This run uses the ASAP7 PDK with modified .lib files. The gates' delay, capacitance and power values were changed, so the results differ from those of the original ASAP7. The other PDK files (.lef, .gds, wire RC) are unchanged.

`src/rtl/tdm_demux_1to2.sv`:
```
// Receive side of a 2:1 TDM serial link: deserialises SYNC-framed channel 1/2 words
// (MSB first) and publishes both words together once per complete frame.
module tdm_demux_1to2 #(
    parameter int WIDTH = 4,
    parameter int CNT_W = 8
) (
    input  logic             clk,
    input  logic             rst,
    input  logic             en,
    input  logic             sin,
    input  logic             sync,
    output logic [WIDTH-1:0] out1,
    output logic [WIDTH-1:0] out2,
    output logic             valid,
    output logic             select,
    output logic             frame_err,
    output logic [CNT_W-1:0] frame_cnt
);

    localparam int BW = $clog2(WIDTH);
    localparam logic [BW-1:0] LAST_BIT = BW'(WIDTH - 1);

    typedef enum logic [1:0] {
        HUNT = 2'd0,
        CH1  = 2'd1,
        CH2  = 2'd2
    } state_t;

    state_t           state_r, state_s;
    logic [WIDTH-1:0] shift_r, shift_s;
    logic [BW-1:0]    bit_cnt_r, bit_cnt_s;
    logic [WIDTH-1:0] hold_r, hold_s;
    logic [WIDTH-1:0] out1_r, out1_s;
    logic [WIDTH-1:0] out2_r, out2_s;
    logic             valid_r, valid_s;
    logic             select_r, select_s;
    logic             ferr_r, ferr_s;
    logic [CNT_W-1:0] cnt_r, cnt_s;
    logic [WIDTH-1:0] word_s;

    // Next-state, datapath and output pulse decode.
    always_comb begin
        state_s   = state_r;
        shift_s   = shift_r;
        bit_cnt_s = bit_cnt_r;
        hold_s    = hold_r;
        out1_s    = out1_r;
        out2_s    = out2_r;
        valid_s   = 1'b0;
        ferr_s    = 1'b0;
        cnt_s     = cnt_r;
        word_s    = {shift_r[WIDTH-2:0], sin};

        if (en) begin
            if (sync) begin
                // A SYNC always opens a new frame; mid-frame it also drops the partial one.
                ferr_s    = (state_r != HUNT);
                shift_s   = word_s;
                bit_cnt_s = BW'(1);
                state_s   = CH1;
            end else begin
                case (state_r)
                    HUNT: begin
                        state_s = HUNT;
                    end
                    CH1: begin
                        shift_s = word_s;
                        if (bit_cnt_r == LAST_BIT) begin
                            hold_s    = word_s;
                            bit_cnt_s = {BW{1'b0}};
                            state_s   = CH2;
                        end else begin
                            bit_cnt_s = bit_cnt_r + BW'(1);
                        end
                    end
                    CH2: begin
                        shift_s = word_s;
                        if (bit_cnt_r == LAST_BIT) begin
                            out1_s    = hold_r;
                            out2_s    = word_s;
                            valid_s   = 1'b1;
                            cnt_s     = cnt_r + CNT_W'(1);
                            bit_cnt_s = {BW{1'b0}};
                            state_s   = HUNT;
                        end else begin
                            bit_cnt_s = bit_cnt_r + BW'(1);
                        end
                    end
                    default: begin
                        bit_cnt_s = {BW{1'b0}};
                        state_s   = HUNT;
                    end
                endcase
            end
        end else begin
            state_s = state_r;
        end

        select_s = (state_s == CH2);
    end

    // State and output registers; reset discards any partial frame immediately.
    always_ff @(posedge clk or posedge rst) begin
        if (rst) begin
            state_r   <= HUNT;
            shift_r   <= {WIDTH{1'b0}};
            bit_cnt_r <= {BW{1'b0}};
            hold_r    <= {WIDTH{1'b0}};
            out1_r    <= {WIDTH{1'b0}};
            out2_r    <= {WIDTH{1'b0}};
            valid_r   <= 1'b0;
            select_r  <= 1'b0;
            ferr_r    <= 1'b0;
            cnt_r     <= {CNT_W{1'b0}};
        end else begin
            state_r   <= state_s;
            shift_r   <= shift_s;
            bit_cnt_r <= bit_cnt_s;
            hold_r    <= hold_s;
            out1_r    <= out1_s;
            out2_r    <= out2_s;
            valid_r   <= valid_s;
            select_r  <= select_s;
            ferr_r    <= ferr_s;
            cnt_r     <= cnt_s;
        end
    end

    assign out1      = out1_r;
    assign out2      = out2_r;
    assign valid     = valid_r;
    assign select    = select_r;
    assign frame_err = ferr_r;
    assign frame_cnt = cnt_r;

endmodule

```
`config.mk`:
```
export PLATFORM = asap7
export DESIGN_NAME = tdm_demux_1to2
export DESIGN_NICKNAME = d
export VERILOG_FILES = /design/src/rtl/tdm_demux_1to2.sv
export SDC_FILE = /design/constraint.sdc
export NUM_CORES = 1
export LEC_CHECK = 0
export BUFFER_PORTS_ARGS = -buffer_cell BUFx2_ASAP7_75t_R
export CAP_MARGIN = 20
export CORE_MARGIN = 1
export CORE_UTILIZATION = 45
export CORNER = WC
export DETAILED_ROUTE_END_ITERATION = 16
export GPL_ROUTABILITY_DRIVEN = 0
export GPL_TIMING_DRIVEN = 0
export PLACE_DENSITY = 0.66
export SYNTH_ARGS = -nofsm -noshare
export SYNTH_HDL_FRONTEND = slang
export SYNTH_SLANG_ARGS = --single-unit
export WC_NLDM_LIB_FILES = /design/modified/asap7sc7p5t_AO_RVT_SS_nldm_211120.lib /design/modified/asap7sc7p5t_INVBUF_RVT_SS_nldm_220122.lib /design/modified/asap7sc7p5t_OA_RVT_SS_nldm_211120.lib /design/modified/asap7sc7p5t_SIMPLE_RVT_SS_nldm_211120.lib /design/modified/asap7sc7p5t_SEQ_RVT_SS_nldm_220123.lib
```
`constraint.sdc`:
```
# times in ps, capacitances in fF
create_clock -name clk -period 550 [get_ports clk]
set_input_delay 27.5 -clock clk [delete_from_list [all_inputs] [get_ports clk]]
set_output_delay 27.5 -clock clk [all_outputs]
set_load 10 [all_outputs]
```
`asap7_excerpts/config.mk`:
```
# From asap7/config.mk (excerpt)
# The design's config.mk overrides what is set with ?=.
export DONT_USE_CELLS          = *x1p*_ASAP7* *xp*_ASAP7*
export DONT_USE_CELLS          += SDF* ICG*
export IO_PLACER_H             ?= M4
export IO_PLACER_V             ?= M5
export MIN_ROUTING_LAYER       ?= M2
export MIN_CLK_ROUTING_LAYER   ?= M4
export MAX_ROUTING_LAYER       ?= M7
```
`asap7_excerpts/tech.lef`:
```
# From asap7/lef/asap7_tech_1x_201209.lef (excerpt)
LAYER M1
  TYPE ROUTING ;
  DIRECTION VERTICAL ;
  PITCH 0.036 ;
  WIDTH 0.018 ;
END M1
LAYER M2
  TYPE ROUTING ;
  DIRECTION HORIZONTAL ;
  WIDTH 0.018 ;
  PITCH 0.045 0.036 ;
END M2
LAYER M3
  TYPE ROUTING ;
  DIRECTION VERTICAL ;
  PITCH 0.036 ;
  WIDTH 0.018 ;
END M3
LAYER M4
  TYPE ROUTING ;
  DIRECTION HORIZONTAL ;
  PITCH 0.048 ;
  WIDTH 0.024 ;
END M4
LAYER M5
  TYPE ROUTING ;
  DIRECTION VERTICAL ;
  PITCH 0.048 ;
  WIDTH 0.024 ;
END M5
LAYER M6
  TYPE ROUTING ;
  DIRECTION HORIZONTAL ;
  PITCH 0.064 ;
  WIDTH 0.032 ;
END M6
LAYER M7
  TYPE ROUTING ;
  DIRECTION VERTICAL ;
  PITCH 0.064 ;
  WIDTH 0.032 ;
  TYPE ROUTING ;
  DIRECTION VERTICAL ;
END M7
# From asap7/lef/asap7sc7p5t_28_R_1x_220121a.lef (excerpt)
SITE asap7sc7p5t
  CLASS CORE ;
  SIZE 0.054 BY 0.270 ;
END asap7sc7p5t
```
`asap7_excerpts/setRC.tcl`:
```
# From asap7/setRC.tcl (excerpt)
# kohm/um and fF/um, for estimates until the routed wires are extracted.
set_layer_rc -layer M2 -resistance 4.62311E-02 -capacitance 1.84542E-01
set_layer_rc -layer M3 -resistance 3.63251E-02 -capacitance 1.53955E-01
set_layer_rc -layer M4 -resistance 2.03083E-02 -capacitance 1.89434E-01
set_layer_rc -layer M5 -resistance 1.93005E-02 -capacitance 1.71593E-01
set_layer_rc -layer M6 -resistance 1.18619E-02 -capacitance 1.76146E-01
set_layer_rc -layer M7 -resistance 1.25311E-02 -capacitance 1.47030E-01
set_wire_rc -signal -resistance 3.23151E-02 -capacitance 1.73323E-01
set_wire_rc -clock -resistance 5.13971E-02 -capacitance 1.44549E-01
```
`asap7_excerpts/modified/cells.lib`:
```
/* modified .lib: these are not the original PDK's values */
/* An excerpt, not the whole library; the values are the modified ones that the flow read. Cells:
   for some kinds of gate, the type with the most instances after synthesis. It also covers part of
   the worst setup path after layout. Delay tables are given for some arcs of that path, cut to the
   rows and columns near its slews and loads. Where several tables fit an arc's edges, the slowest
   sets its delay; tables that set no delay on this path are left out. The other tables are samples,
   cut to their first index points. Units and nominal conditions, the same in each file, are given
   once. Everything else is left out. */
/* /design/modified/asap7sc7p5t_AO_RVT_SS_nldm_211120.lib (modified) */
library (asap7sc7p5t_AO_RVT_SS_nldm_211120) {
  delay_model : table_lookup;
  capacitive_load_unit (1,ff);
  leakage_power_unit : "1pW";
  time_unit : "1ps";
  voltage_unit : "1V";
  input_threshold_pct_fall : 50;
  input_threshold_pct_rise : 50;
  nom_voltage : 0.63;
  output_threshold_pct_fall : 50;
  output_threshold_pct_rise : 50;
  slew_lower_threshold_pct_fall : 10;
  slew_lower_threshold_pct_rise : 10;
  slew_upper_threshold_pct_fall : 90;
  slew_upper_threshold_pct_rise : 90;
  lu_table_template (delay_template_7x7_x1) {
    variable_1 : input_net_transition;
    variable_2 : total_output_net_capacitance;
  }
  cell (AO21x1_ASAP7_75t_R) {
    area : 0.08748;
    leakage_power () {
      value : 2297.62;
    }
    pin (Y) {
      direction : output;
      function : "(A1 * A2) + (B)";
      timing () {
        related_pin : "A1";
        timing_sense : positive_unate;
        timing_type : combinational;
        cell_rise (delay_template_7x7_x1) {
          index_1 ("5, 10");
          index_2 ("0.72, 1.44");
          values ( \
            "27.7194, 33.6178", \
            "29.1378, 35.0398" \
          );
        }
      }
    }
    pin (A1) {
      direction : input;
      capacitance : 0.41675;
      rise_capacitance : 0.41675;
      fall_capacitance : 0.410719;
    }
    pin (A2) {
      direction : input;
      capacitance : 0.427884;
      rise_capacitance : 0.427691;
      fall_capacitance : 0.427884;
    }
    pin (B) {
      direction : input;
      capacitance : 0.428604;
      rise_capacitance : 0.425526;
      fall_capacitance : 0.428604;
    }
  }
}
/* /design/modified/asap7sc7p5t_INVBUF_RVT_SS_nldm_220122.lib (modified) */
library (asap7sc7p5t_INVBUF_RVT_SS_nldm_211120) {
  lu_table_template (delay_template_7x7_x1) {
    variable_1 : input_net_transition;
    variable_2 : total_output_net_capacitance;
  }
  power_lut_template (power_template_7x7_x1) {
    variable_1 : input_transition_time;
    variable_2 : total_output_net_capacitance;
  }
  cell (BUFx2_ASAP7_75t_R) {
    area : 0.0729;
    leakage_power () {
      value : 3111.74;
    }
    pin (Y) {
      direction : output;
      function : "A";
    }
    pin (A) {
      direction : input;
      capacitance : 0.390005;
      rise_capacitance : 0.390005;
      fall_capacitance : 0.389909;
    }
  }
  cell (BUFx6f_ASAP7_75t_R) {
    area : 0.1458;
    pin (Y) {
      direction : output;
      function : "A";
      timing () {
        related_pin : "A";
        timing_sense : positive_unate;
        timing_type : combinational;
        cell_fall (delay_template_7x7_x1) {
          index_1 ("40, 80");
          index_2 ("2.88, 5.76");
          values ( \
            "37.8301, 41.442", \
            "48.5699, 52.4534" \
          );
        }
      }
    }
    pin (A) {
      direction : input;
      capacitance : 0.861815;
      rise_capacitance : 0.861815;
      fall_capacitance : 0.860875;
    }
  }
  cell (INVx1_ASAP7_75t_R) {
    area : 0.04374;
    leakage_power () {
      value : 1442.6;
    }
    pin (Y) {
      direction : output;
      function : "!A";
      timing () {
        related_pin : "A";
        timing_sense : negative_unate;
        timing_type : combinational;
        cell_rise (delay_template_7x7_x1) {
          index_1 ("5, 10");
          index_2 ("0.72, 1.44, 2.88");
          values ( \
            "8.84307, 13.0147, 21.252", \
            "10.4179, 14.6183, 22.8651" \
          );
        }
      }
      internal_power () {
        related_pin : "A";
        rise_power (power_template_7x7_x1) {
          index_1 ("5, 10, 20");
          index_2 ("0.72, 1.44");
          values ( \
            "0.0987548, 0.100279", \
            "0.0959317, 0.0981047", \
            "0.092697, 0.0941994" \
          );
        }
      }
    }
    pin (A) {
      direction : input;
      capacitance : 0.590341;
      rise_capacitance : 0.590341;
      fall_capacitance : 0.589674;
    }
  }
}
/* /design/modified/asap7sc7p5t_OA_RVT_SS_nldm_211120.lib (modified) */
library (asap7sc7p5t_OA_RVT_SS_nldm_211120) {
  lu_table_template (delay_template_7x7_x1) {
    variable_1 : input_net_transition;
    variable_2 : total_output_net_capacitance;
  }
  power_lut_template (power_template_7x7_x1) {
    variable_1 : input_transition_time;
    variable_2 : total_output_net_capacitance;
  }
  cell (OA21x2_ASAP7_75t_R) {
    area : 0.10206;
    leakage_power () {
      value : 2720.29;
    }
    pin (Y) {
      direction : output;
      function : "(A1 * B) + (A2 * B)";
      timing () {
        related_pin : "A1";
        timing_sense : positive_unate;
        timing_type : combinational;
        cell_rise (delay_template_7x7_x1) {
          index_1 ("5, 10, 20");
          index_2 ("1.44, 2.88, 5.76");
          values ( \
            "31.7072, 37.7995, 48.4329", \
            "33.3148, 39.4155, 50.0525", \
            "36.9397, 43.0114, 53.6564" \
          );
        }
      }
      internal_power () {
        related_pin : "B";
        when : "(!A1 * A2)";
        rise_power (power_template_7x7_x1) {
          index_1 ("5, 10, 20");
          index_2 ("1.44, 2.88, 5.76");
          values ( \
            "0.136277, 0.142264, 0.147842", \
            "0.134371, 0.140146, 0.14582", \
            "0.13115, 0.13638, 0.142046" \
          );
        }
      }
    }
    pin (A1) {
      direction : input;
      capacitance : 0.425794;
      rise_capacitance : 0.421915;
      fall_capacitance : 0.425794;
    }
    pin (A2) {
      direction : input;
      capacitance : 0.450627;
      rise_capacitance : 0.450627;
      fall_capacitance : 0.44998;
    }
    pin (B) {
      direction : input;
      capacitance : 0.441235;
      rise_capacitance : 0.441235;
      fall_capacitance : 0.436204;
    }
  }
}
/* /design/modified/asap7sc7p5t_SIMPLE_RVT_SS_nldm_211120.lib (modified) */
library (asap7sc7p5t_SIMPLE_RVT_SS_nldm_211120) {
  lu_table_template (delay_template_7x7_x1) {
    variable_1 : input_net_transition;
    variable_2 : total_output_net_capacitance;
  }
  cell (AND3x1_ASAP7_75t_R) {
    area : 0.08748;
    leakage_power () {
      value : 1749.05;
    }
    pin (Y) {
      direction : output;
      function : "(A * B * C)";
      timing () {
        related_pin : "A";
        timing_sense : positive_unate;
        timing_type : combinational;
        cell_rise (delay_template_7x7_x1) {
          index_1 ("5, 10, 20");
          index_2 ("0.72, 1.44");
          values ( \
            "43.69, 51.6379", \
            "45.3392, 53.2402", \
            "49.1195, 57.0437" \
          );
        }
      }
    }
    pin (A) {
      direction : input;
      capacitance : 0.482828;
      rise_capacitance : 0.4814;
      fall_capacitance : 0.482828;
    }
    pin (B) {
      direction : input;
      capacitance : 0.449797;
      rise_capacitance : 0.449797;
      fall_capacitance : 0.441746;
    }
    pin (C) {
      direction : input;
      capacitance : 0.449102;
      rise_capacitance : 0.449102;
      fall_capacitance : 0.439495;
    }
  }
  cell (MAJx2_ASAP7_75t_R) {
    area : 0.13122;
    leakage_power () {
      value : 5192.95;
    }
    pin (Y) {
      direction : output;
      function : "(A * B) + (A * C) + (B * C)";
      timing () {
        related_pin : "A";
        timing_sense : positive_unate;
        timing_type : combinational;
        cell_rise (delay_template_7x7_x1) {
          index_1 ("5, 10, 20");
          index_2 ("1.44, 2.88");
          values ( \
            "38.3691, 45.4954", \
            "40.2148, 47.3213", \
            "44.0833, 51.1742" \
          );
        }
      }
    }
    pin (A) {
      direction : input;
      capacitance : 0.544762;
      rise_capacitance : 0.544482;
      fall_capacitance : 0.544762;
    }
    pin (B) {
      direction : input;
      capacitance : 1.02531;
      rise_capacitance : 1.01707;
      fall_capacitance : 1.02531;
    }
    pin (C) {
      direction : input;
      capacitance : 0.864969;
      rise_capacitance : 0.864969;
      fall_capacitance : 0.863296;
    }
  }
  cell (NAND2x1_ASAP7_75t_R) {
    area : 0.08748;
    leakage_power () {
      value : 1203.48;
    }
    pin (Y) {
      direction : output;
      function : "(!A) + (!B)";
      timing () {
        related_pin : "A";
        timing_sense : negative_unate;
        timing_type : combinational;
        cell_rise (delay_template_7x7_x1) {
          index_1 ("5, 10");
          index_2 ("0.72, 1.44");
          values ( \
            "22.9462, 30.2222", \
            "25.4667, 32.8051" \
          );
        }
      }
    }
    pin (A) {
      direction : input;
      capacitance : 0.721421;
      rise_capacitance : 0.721421;
      fall_capacitance : 0.696088;
    }
    pin (B) {
      direction : input;
      capacitance : 0.721066;
      rise_capacitance : 0.720995;
      fall_capacitance : 0.721066;
    }
  }
  cell (NOR2x1_ASAP7_75t_R) {
    area : 0.08748;
    leakage_power () {
      value : 3043.19;
    }
    pin (Y) {
      direction : output;
      function : "(!A * !B)";
      timing () {
        related_pin : "A";
        timing_sense : negative_unate;
        timing_type : combinational;
        cell_rise (delay_template_7x7_x1) {
          index_1 ("5, 10");
          index_2 ("0.72, 1.44");
          values ( \
            "11.4347, 15.2477", \
            "12.773, 16.6143" \
          );
        }
      }
    }
    pin (A) {
      direction : input;
      capacitance : 0.968411;
      rise_capacitance : 0.940485;
      fall_capacitance : 0.968411;
    }
    pin (B) {
      direction : input;
      capacitance : 0.984324;
      rise_capacitance : 0.984324;
      fall_capacitance : 0.982549;
    }
  }
  cell (OR2x2_ASAP7_75t_R) {
    area : 0.08748;
    pin (Y) {
      direction : output;
      function : "(A) + (B)";
      timing () {
        related_pin : "B";
        timing_sense : positive_unate;
        timing_type : combinational;
        cell_fall (delay_template_7x7_x1) {
          index_1 ("10, 20");
          index_2 ("1.44, 2.88, 5.76");
          values ( \
            "53.5978, 61.3786, 74.2071", \
            "57.8044, 65.6035, 78.4345" \
          );
        }
      }
    }
    pin (A) {
      direction : input;
      capacitance : 0.534528;
      rise_capacitance : 0.525047;
      fall_capacitance : 0.534528;
    }
    pin (B) {
      direction : input;
      capacitance : 0.550108;
      rise_capacitance : 0.550108;
      fall_capacitance : 0.548971;
    }
  }
  cell (OR5x1_ASAP7_75t_R) {
    area : 0.11664;
    leakage_power () {
      value : 1309.44;
    }
    pin (Y) {
      direction : output;
      function : "(A) + (B) + (C) + (D) + (E)";
      timing () {
        related_pin : "C";
        timing_sense : positive_unate;
        timing_type : combinational;
        cell_fall (delay_template_7x7_x1) {
          index_1 ("40, 80, 160");
          index_2 ("1.44, 2.88");
          values ( \
            "120.094, 136.751", \
            "129.851, 146.48", \
            "144.031, 161.456" \
          );
        }
      }
    }
    pin (A) {
      direction : input;
      capacitance : 0.545856;
      rise_capacitance : 0.545856;
      fall_capacitance : 0.543503;
    }
    pin (B) {
      direction : input;
      capacitance : 0.491255;
      rise_capacitance : 0.484208;
      fall_capacitance : 0.491255;
    }
    pin (C) {
      direction : input;
      capacitance : 0.489509;
      rise_capacitance : 0.480336;
      fall_capacitance : 0.489509;
    }
    pin (D) {
      direction : input;
      capacitance : 0.490956;
      rise_capacitance : 0.480151;
      fall_capacitance : 0.490956;
    }
    pin (E) {
      direction : input;
      capacitance : 0.532987;
      rise_capacitance : 0.521064;
      fall_capacitance : 0.532987;
    }
  }
  cell (TIEHIx1_ASAP7_75t_R) {
    area : 0.04374;
    leakage_power () {
      value : 1.77178;
    }
    pin (H) {
      direction : output;
      function : "1";
    }
  }
  cell (XNOR2x1_ASAP7_75t_R) {
    area : 0.17496;
    leakage_power () {
      value : 7478.17;
    }
    pin (Y) {
      direction : output;
      function : "(A * B) + (!A * !B)";
      timing () {
        related_pin : "B";
        timing_sense : negative_unate;
        timing_type : combinational;
        when : "!A";
        cell_rise (delay_template_7x7_x1) {
          index_1 ("40, 80, 160");
          index_2 ("0.72, 1.44");
          values ( \
            "34.2485, 42.4707", \
            "42.5091, 52.6073", \
            "53.6764, 66.2061" \
          );
        }
      }
    }
    pin (A) {
      direction : input;
      capacitance : 1.47669;
      rise_capacitance : 1.46402;
      fall_capacitance : 1.47669;
    }
    pin (B) {
      direction : input;
      capacitance : 1.48604;
      rise_capacitance : 1.47993;
      fall_capacitance : 1.48604;
    }
  }
}
/* /design/modified/asap7sc7p5t_SEQ_RVT_SS_nldm_220123.lib (modified) */
library (asap7sc7p5t_SEQ_RVT_SS_nldm_220123) {
  lu_table_template (delay_template_7x7) {
    variable_1 : input_net_transition;
    variable_2 : total_output_net_capacitance;
  }
  power_lut_template (passive_power_template_7x1) {
    variable_1 : input_transition_time;
  }
  cell (DFFASRHQNx1_ASAP7_75t_R) {
    area : 0.37908;
    leakage_power () {
      value : 9690.62;
    }
    pin (QN) {
      direction : output;
      function : "IQN";
      timing () {
        related_pin : "CLK";
        timing_sense : non_unate;
        timing_type : rising_edge;
        cell_fall (delay_template_7x7) {
          index_1 ("40, 80");
          index_2 ("0.72, 1.44, 2.88");
          values ( \
            "102.063, 112.347, 127.982", \
            "114.18, 124.505, 140.14" \
          );
        }
      }
    }
    pin (CLK) {
      direction : input;
      capacitance : 0.420963;
      rise_capacitance : 0.420963;
      fall_capacitance : 0.420394;
      internal_power () {
        when : "(!D * !RESETN * !SETN * !QN)";
        rise_power (passive_power_template_7x1) {
          index_1 ("5, 10, 20");
          values ( \
            "0.254722, 0.252835, 0.249847" \
          );
        }
      }
    }
    pin (D) {
      direction : input;
      capacitance : 0.511977;
      rise_capacitance : 0.511977;
      fall_capacitance : 0.506042;
    }
    pin (RESETN) {
      direction : input;
      capacitance : 0.682904;
      rise_capacitance : 0.682904;
      fall_capacitance : 0.680034;
    }
    pin (SETN) {
      direction : input;
      capacitance : 0.995618;
      rise_capacitance : 0.995618;
      fall_capacitance : 0.995123;
    }
    ff (IQN,IQNN) {
      clear : "!SETN";
      clocked_on : "CLK";
      next_state : "!D";
      preset : "!RESETN";
    }
  }
}
```
# results with the modified .lib
Use of the excerpt's cells after synthesis --
Instances and area:
- DFFASRHQNx1 | count 30, total area 11.372 sq um
- INVx1 | count 30, total area 1.312 sq um
- OA21x2 | count 18, total area 1.837 sq um
- NAND2x1 | count 14, total area 1.225 sq um
- BUFx2 | count 9, total area 0.656 sq um
- XNOR2x1 | count 4, total area 0.700 sq um
- OR5x1 | count 4, total area 0.467 sq um
- AND3x1 | count 3, total area 0.262 sq um
- NOR2x1 | count 3, total area 0.262 sq um
- AO21x1 | count 2, total area 0.175 sq um
- OR2x2 | count 2, total area 0.175 sq um
- BUFx6f | count 1, total area 0.146 sq um
- MAJx2 | count 1, total area 0.131 sq um
- TIEHIx1 | count 1, total area 0.044 sq um
- other types (14) | count 20, total area 2.449 sq um
- total | count 142, total area 21.214 sq um

Cell delays on the worst setup path of the routed design --
Extracted parasitics: loads include the wires, and delays are computed at the effective capacitance, not at the whole load.
Start of the path: path kind register to register, clock arrival at the launching flip-flop 73.7 ps
Arc by arc:
- DFFASRHQNx1 | timing arc CLK->QN, edge in and out rise->fall, input wire delay 0.0 ps, slew at the input 42.6 ps, fanout 1, load capacitance 1.12 fF, cell delay 108.6 ps, output arrival 182.2 ps
- BUFx6f | timing arc A->Y, edge in and out fall->fall, input wire delay 0.1 ps, slew at the input 44.0 ps, fanout 6, load capacitance 4.59 fF, cell delay 40.9 ps, output arrival 223.3 ps
- OR2x2 | timing arc B->Y, edge in and out fall->fall, input wire delay 0.2 ps, slew at the input 17.1 ps, fanout 4, load capacitance 2.78 fF, cell delay 63.7 ps, output arrival 287.2 ps
- OR3x2 | timing arc C->Y, edge in and out fall->fall, input wire delay 0.2 ps, slew at the input 38.0 ps, fanout 7, load capacitance 5.05 fF, cell delay 111.1 ps, output arrival 398.5 ps
- OR5x1 | timing arc C->Y, edge in and out fall->fall, input wire delay 0.4 ps, slew at the input 64.1 ps, fanout 1, load capacitance 1.95 fF, cell delay 131.7 ps, output arrival 530.6 ps
- XNOR2x1 | timing arc B->Y, edge in and out fall->rise, input wire delay 0.4 ps, slew at the input 60.9 ps, fanout 1, load capacitance 0.59 fF, cell delay 36.8 ps, output arrival 567.9 ps
At the end point: arrival 567.9 ps, required time 588.5 ps, path slack 20.6 ps

# results with the modified .lib
==> flow_summary_export.csv <==
group,metric,value,unit
placed_design,dp_hpwl,251.8,um
die,die_w,8.866,um
routing,antenna_left,0,
run_status,status,"complete, no violations",
worst_setup_path,crit_slowest_cell,"OR5x1",
logic_synthesis,syn_area,21.21,sq um
layout,multi_input_area,7.538,sq um
logic_synthesis,ys_seq_area_share,53.61,%
layout,drive_gt1_share,36.59,%
logic_synthesis,yosysTopAreaCellShare,53.61,%
sta,min_period,529.4,ps
cts,tritoncts,"built",
sta,fin_crit_sh,96.26,%
routing,dr_wl_m4,25,um
die,initial_core_util,46.19,%
power_and_ir_drop,leakage,436.2,nW
layout,antenna_cells,0,
routing,drc,0,
sta,rsz0062_at_grt,"no",
power_and_ir_drop,power_density,8246,mW/mm^2
routing,vias_per_cell,5.325,
power_and_ir_drop,irDropWorstVdd,1.434,mV
logic_synthesis,synth-seq-cells,30,
layout,regArea,11.37,sq um
worst_hold_path,hold_class,"primary input to flop",
sta,max_freq,1889,MHz
sta,setup_tns,0,ps
cts,ctsResizeCount,0,
logic_synthesis,ys_warn_count,1,
worst_setup_path,startpoint_type,"flop",
logic_synthesis,async_reset_ff_share,100.0,%
cts,cts_buffer_depth,2,
worst_setup_path,crit_type,"flop to flop",
sta,tightestPinTransition,119.6,ps
sta,finalHoldViolCount,0,
worst_setup_path,worst-path-buf-inv,1,
die,core,45.93,sq um
routing,vias,1358,
routing,dr.pass1.iters,3,
cts,clk_latency,74,ps
layout,fin_area,26.65,sq um
grt,grt_pass1_vias,1307,
die,dieArea,78.61,sq um
cts,clock-sinks,30,
cts,cts-buffers-inserted,5,
worst_hold_path,min_path_cells,3,
worst_setup_path,path_delay_family,"simple AND/OR/NAND/NOR gates",
logic_synthesis,synth_top_cells_by_area,"DFFASRHQNx1, OA21x2, INVx1",
routing,wl_m2,123,um
cts,root_buffer,"BUFx2",
sta,setup_viol,0,
sta,clock_skew,6.376,ps
layout,fin_nets,209,
placed_design,place_area,25.76,sq um
worst_setup_path,crit_required,588,ps
logic_synthesis,synth.avg_cell_area,0.1494,sq um
flow_run,cap_viol_max_count,0,
grt,grt_first_pass_wirelength,568,um
logic_synthesis,yosysUniqueCellTypes,28,
die,boundaryPins,24,
sta,drv_slew,0,
die,rows,25,
routing,wl_per_cell,1.263,um
logic_synthesis,postSynthCellCount,142,
worst_setup_path,cp_num_cells,5,
worst_setup_path,worstPathCellList,"BUFx6f -> OR2x2 -> OR3x2 -> OR5x1 -> XNOR2x1",
routing,wirelength,322,um
routing,detailroute.wirelength.m3,158,um
placed_design,numPortBuffers,21,
worst_setup_path,cp_max_fo,7,
logic_synthesis,synth_top_flop_cell,"DFFASRHQNx1",
worst_setup_path,rr_worst_depth,5,
grt,grt_max_degree,13,
grt,gr-usage-all-layers,5.773,%
logic_synthesis,yosysTopAreaCell,"DFFASRHQNx1",
layout,nFillCells,259,
worst_setup_path,cp_slowest_stage_delay,132,ps
worst_setup_path,end_kind,"flop",
worst_setup_path,worstPathArrival,568,ps
grt,gr-total-overflow,0,
logic_synthesis,synth_common_cells,"DFFASRHQNx1, INVx1, OA21x2",
die,die_h,8.866,um
cts,clk_pin_slew,45,ps
routing,first_iter_violations,19,
cts,htreeDepth,2,
layout,area_delta_synth_final,25.63,%
sta,relSlewSlack,62.62,%
==> cell families after synthesis <==
group | count (synthesis) | synth area share, %
compound gates | 27 | 14.16
simple gates | 33 | 14.43
flops | 30 | 53.61
buf+inv | 42 | 10.65
fa+ha+maj | 1 | 0.6186
other cells | 1 | 0.2062
xor+xnor | 8 | 6.323
==> worst reg2reg max path: stages (launching register included) <==
cell and delay, ps:
DFFASRHQNx1 109, BUFx6f 41, OR2x2 64, OR3x2 111
OR5x1 132, XNOR2x1 37
==> what timing repair did <==
action / in CTS / in global routing
hold buffers: 3 / 0
hold endpoints to repair: 10 / 0
setup buffers: 0 / 0
==> state kept, by name, indices dropped and copies added (netlist names), 2 cells and up <==
name       count
shift_r        3
frame_cnt      8
state_r        2
out2           4
hold_r         4
out1           4
bit_cnt_r      2
==> per-layer routing <==
metal / vias to the layer above / track usage, % / part of all wire (%)
M7: - / 0 / 0
M6: 0 / 0 / 0
M5: 0 / 2.602 / 4.3
M4: 19 / 2.590 / 7.8
M3: 56 / 11.02 / 49
M2: 753 / 12.24 / 38
M1: 530 / - / -
==> worst paths after layout <==
check,start,endpoint,slack (ps)
max,bit_cnt_r[0]$_DFFE_PP0P_,frame_cnt[7]$_DFFE_PP0P_,21
min in group asynchronous,rst,frame_cnt[7]$_DFFE_PP0P_,16
min,sin,hold_r[0]$_DFFE_PP0P_,14
min reg2reg,frame_cnt[0]$_DFFE_PP0P_,frame_cnt[0]$_DFFE_PP0P_,98
max in group asynchronous,rst,frame_err$_DFF_PP0_,394
max reg2reg,bit_cnt_r[0]$_DFFE_PP0P_,frame_cnt[7]$_DFFE_PP0P_,21
==> report_power, final <==
group          switching, W  internal (W)
Combinational     0.0000524     0.0000441
Sequential       0.00000980     0.0000791
Clock             0.0000155     0.0000184
Total             0.0000777      0.000142
==> cells in the final DEF (no fill, tap or decap), types with 2 or more instances in the layout <==
cell type | synthesis | final
BUFx2 | 9 | 38
OR4x1 | 3 | 3
NAND2x1 | 14 | 14
BUFx6f | 1 | 4
NOR2x1 | 3 | 3
OR5x1 | 4 | 4
AND3x1 | 3 | 3
XNOR2x2 | 3 | 3
OR3x1 | 3 | 3
AO21x1 | 2 | 2
INVx2 | 1 | 2
OA21x2 | 18 | 18
XNOR2x1 | 4 | 4
TIEHIx1 | 1 | 30
OR2x2 | 2 | 2
DFFASRHQNx1 | 30 | 30
INVx1 | 30 | 30
==> cell type report <==
| type | instances | area share, % |
|---|---|---|
| multi-input combinational | 69 | 28.28 |
| timing repair buffer | 26 | 7.659 |
| tie | 30 | 4.923 |
| clock inverter | 1 | 0.2188 |
| tap | 50 | 5.470 |
| buffer | 11 | 3.337 |
| sequential | 30 | 42.67 |
| inverter | 31 | 5.142 |
| clock buffer | 7 | 2.298 |
==> stage by stage <==
| step | cells | hold slack [ps] | power, W | utilization [%] | worst slack (ps) |
|---|---|---|---|---|---|
| final | 255 | 13.68 | 0.0002198 | 58.03 | 20.56 |
| after global routing | 255 | 6.840 | 0.0002270 | 58.03 | 9.388 |
| after CTS | 255 | 11.10 | 0.0002211 | 58.03 | 21.75 |
| after detailed placement | 244 | 54.29 | 0.0001873 | 56.10 | 26.38 |
| after global placement | 242 | 75.78 | 0.0001855 | 55.46 | 34.69 |
| after floorplan | 171 | 42.32 | 0.0001716 | - | 45.56 |
No activity file was read; power rests on OpenSTA's default activity.
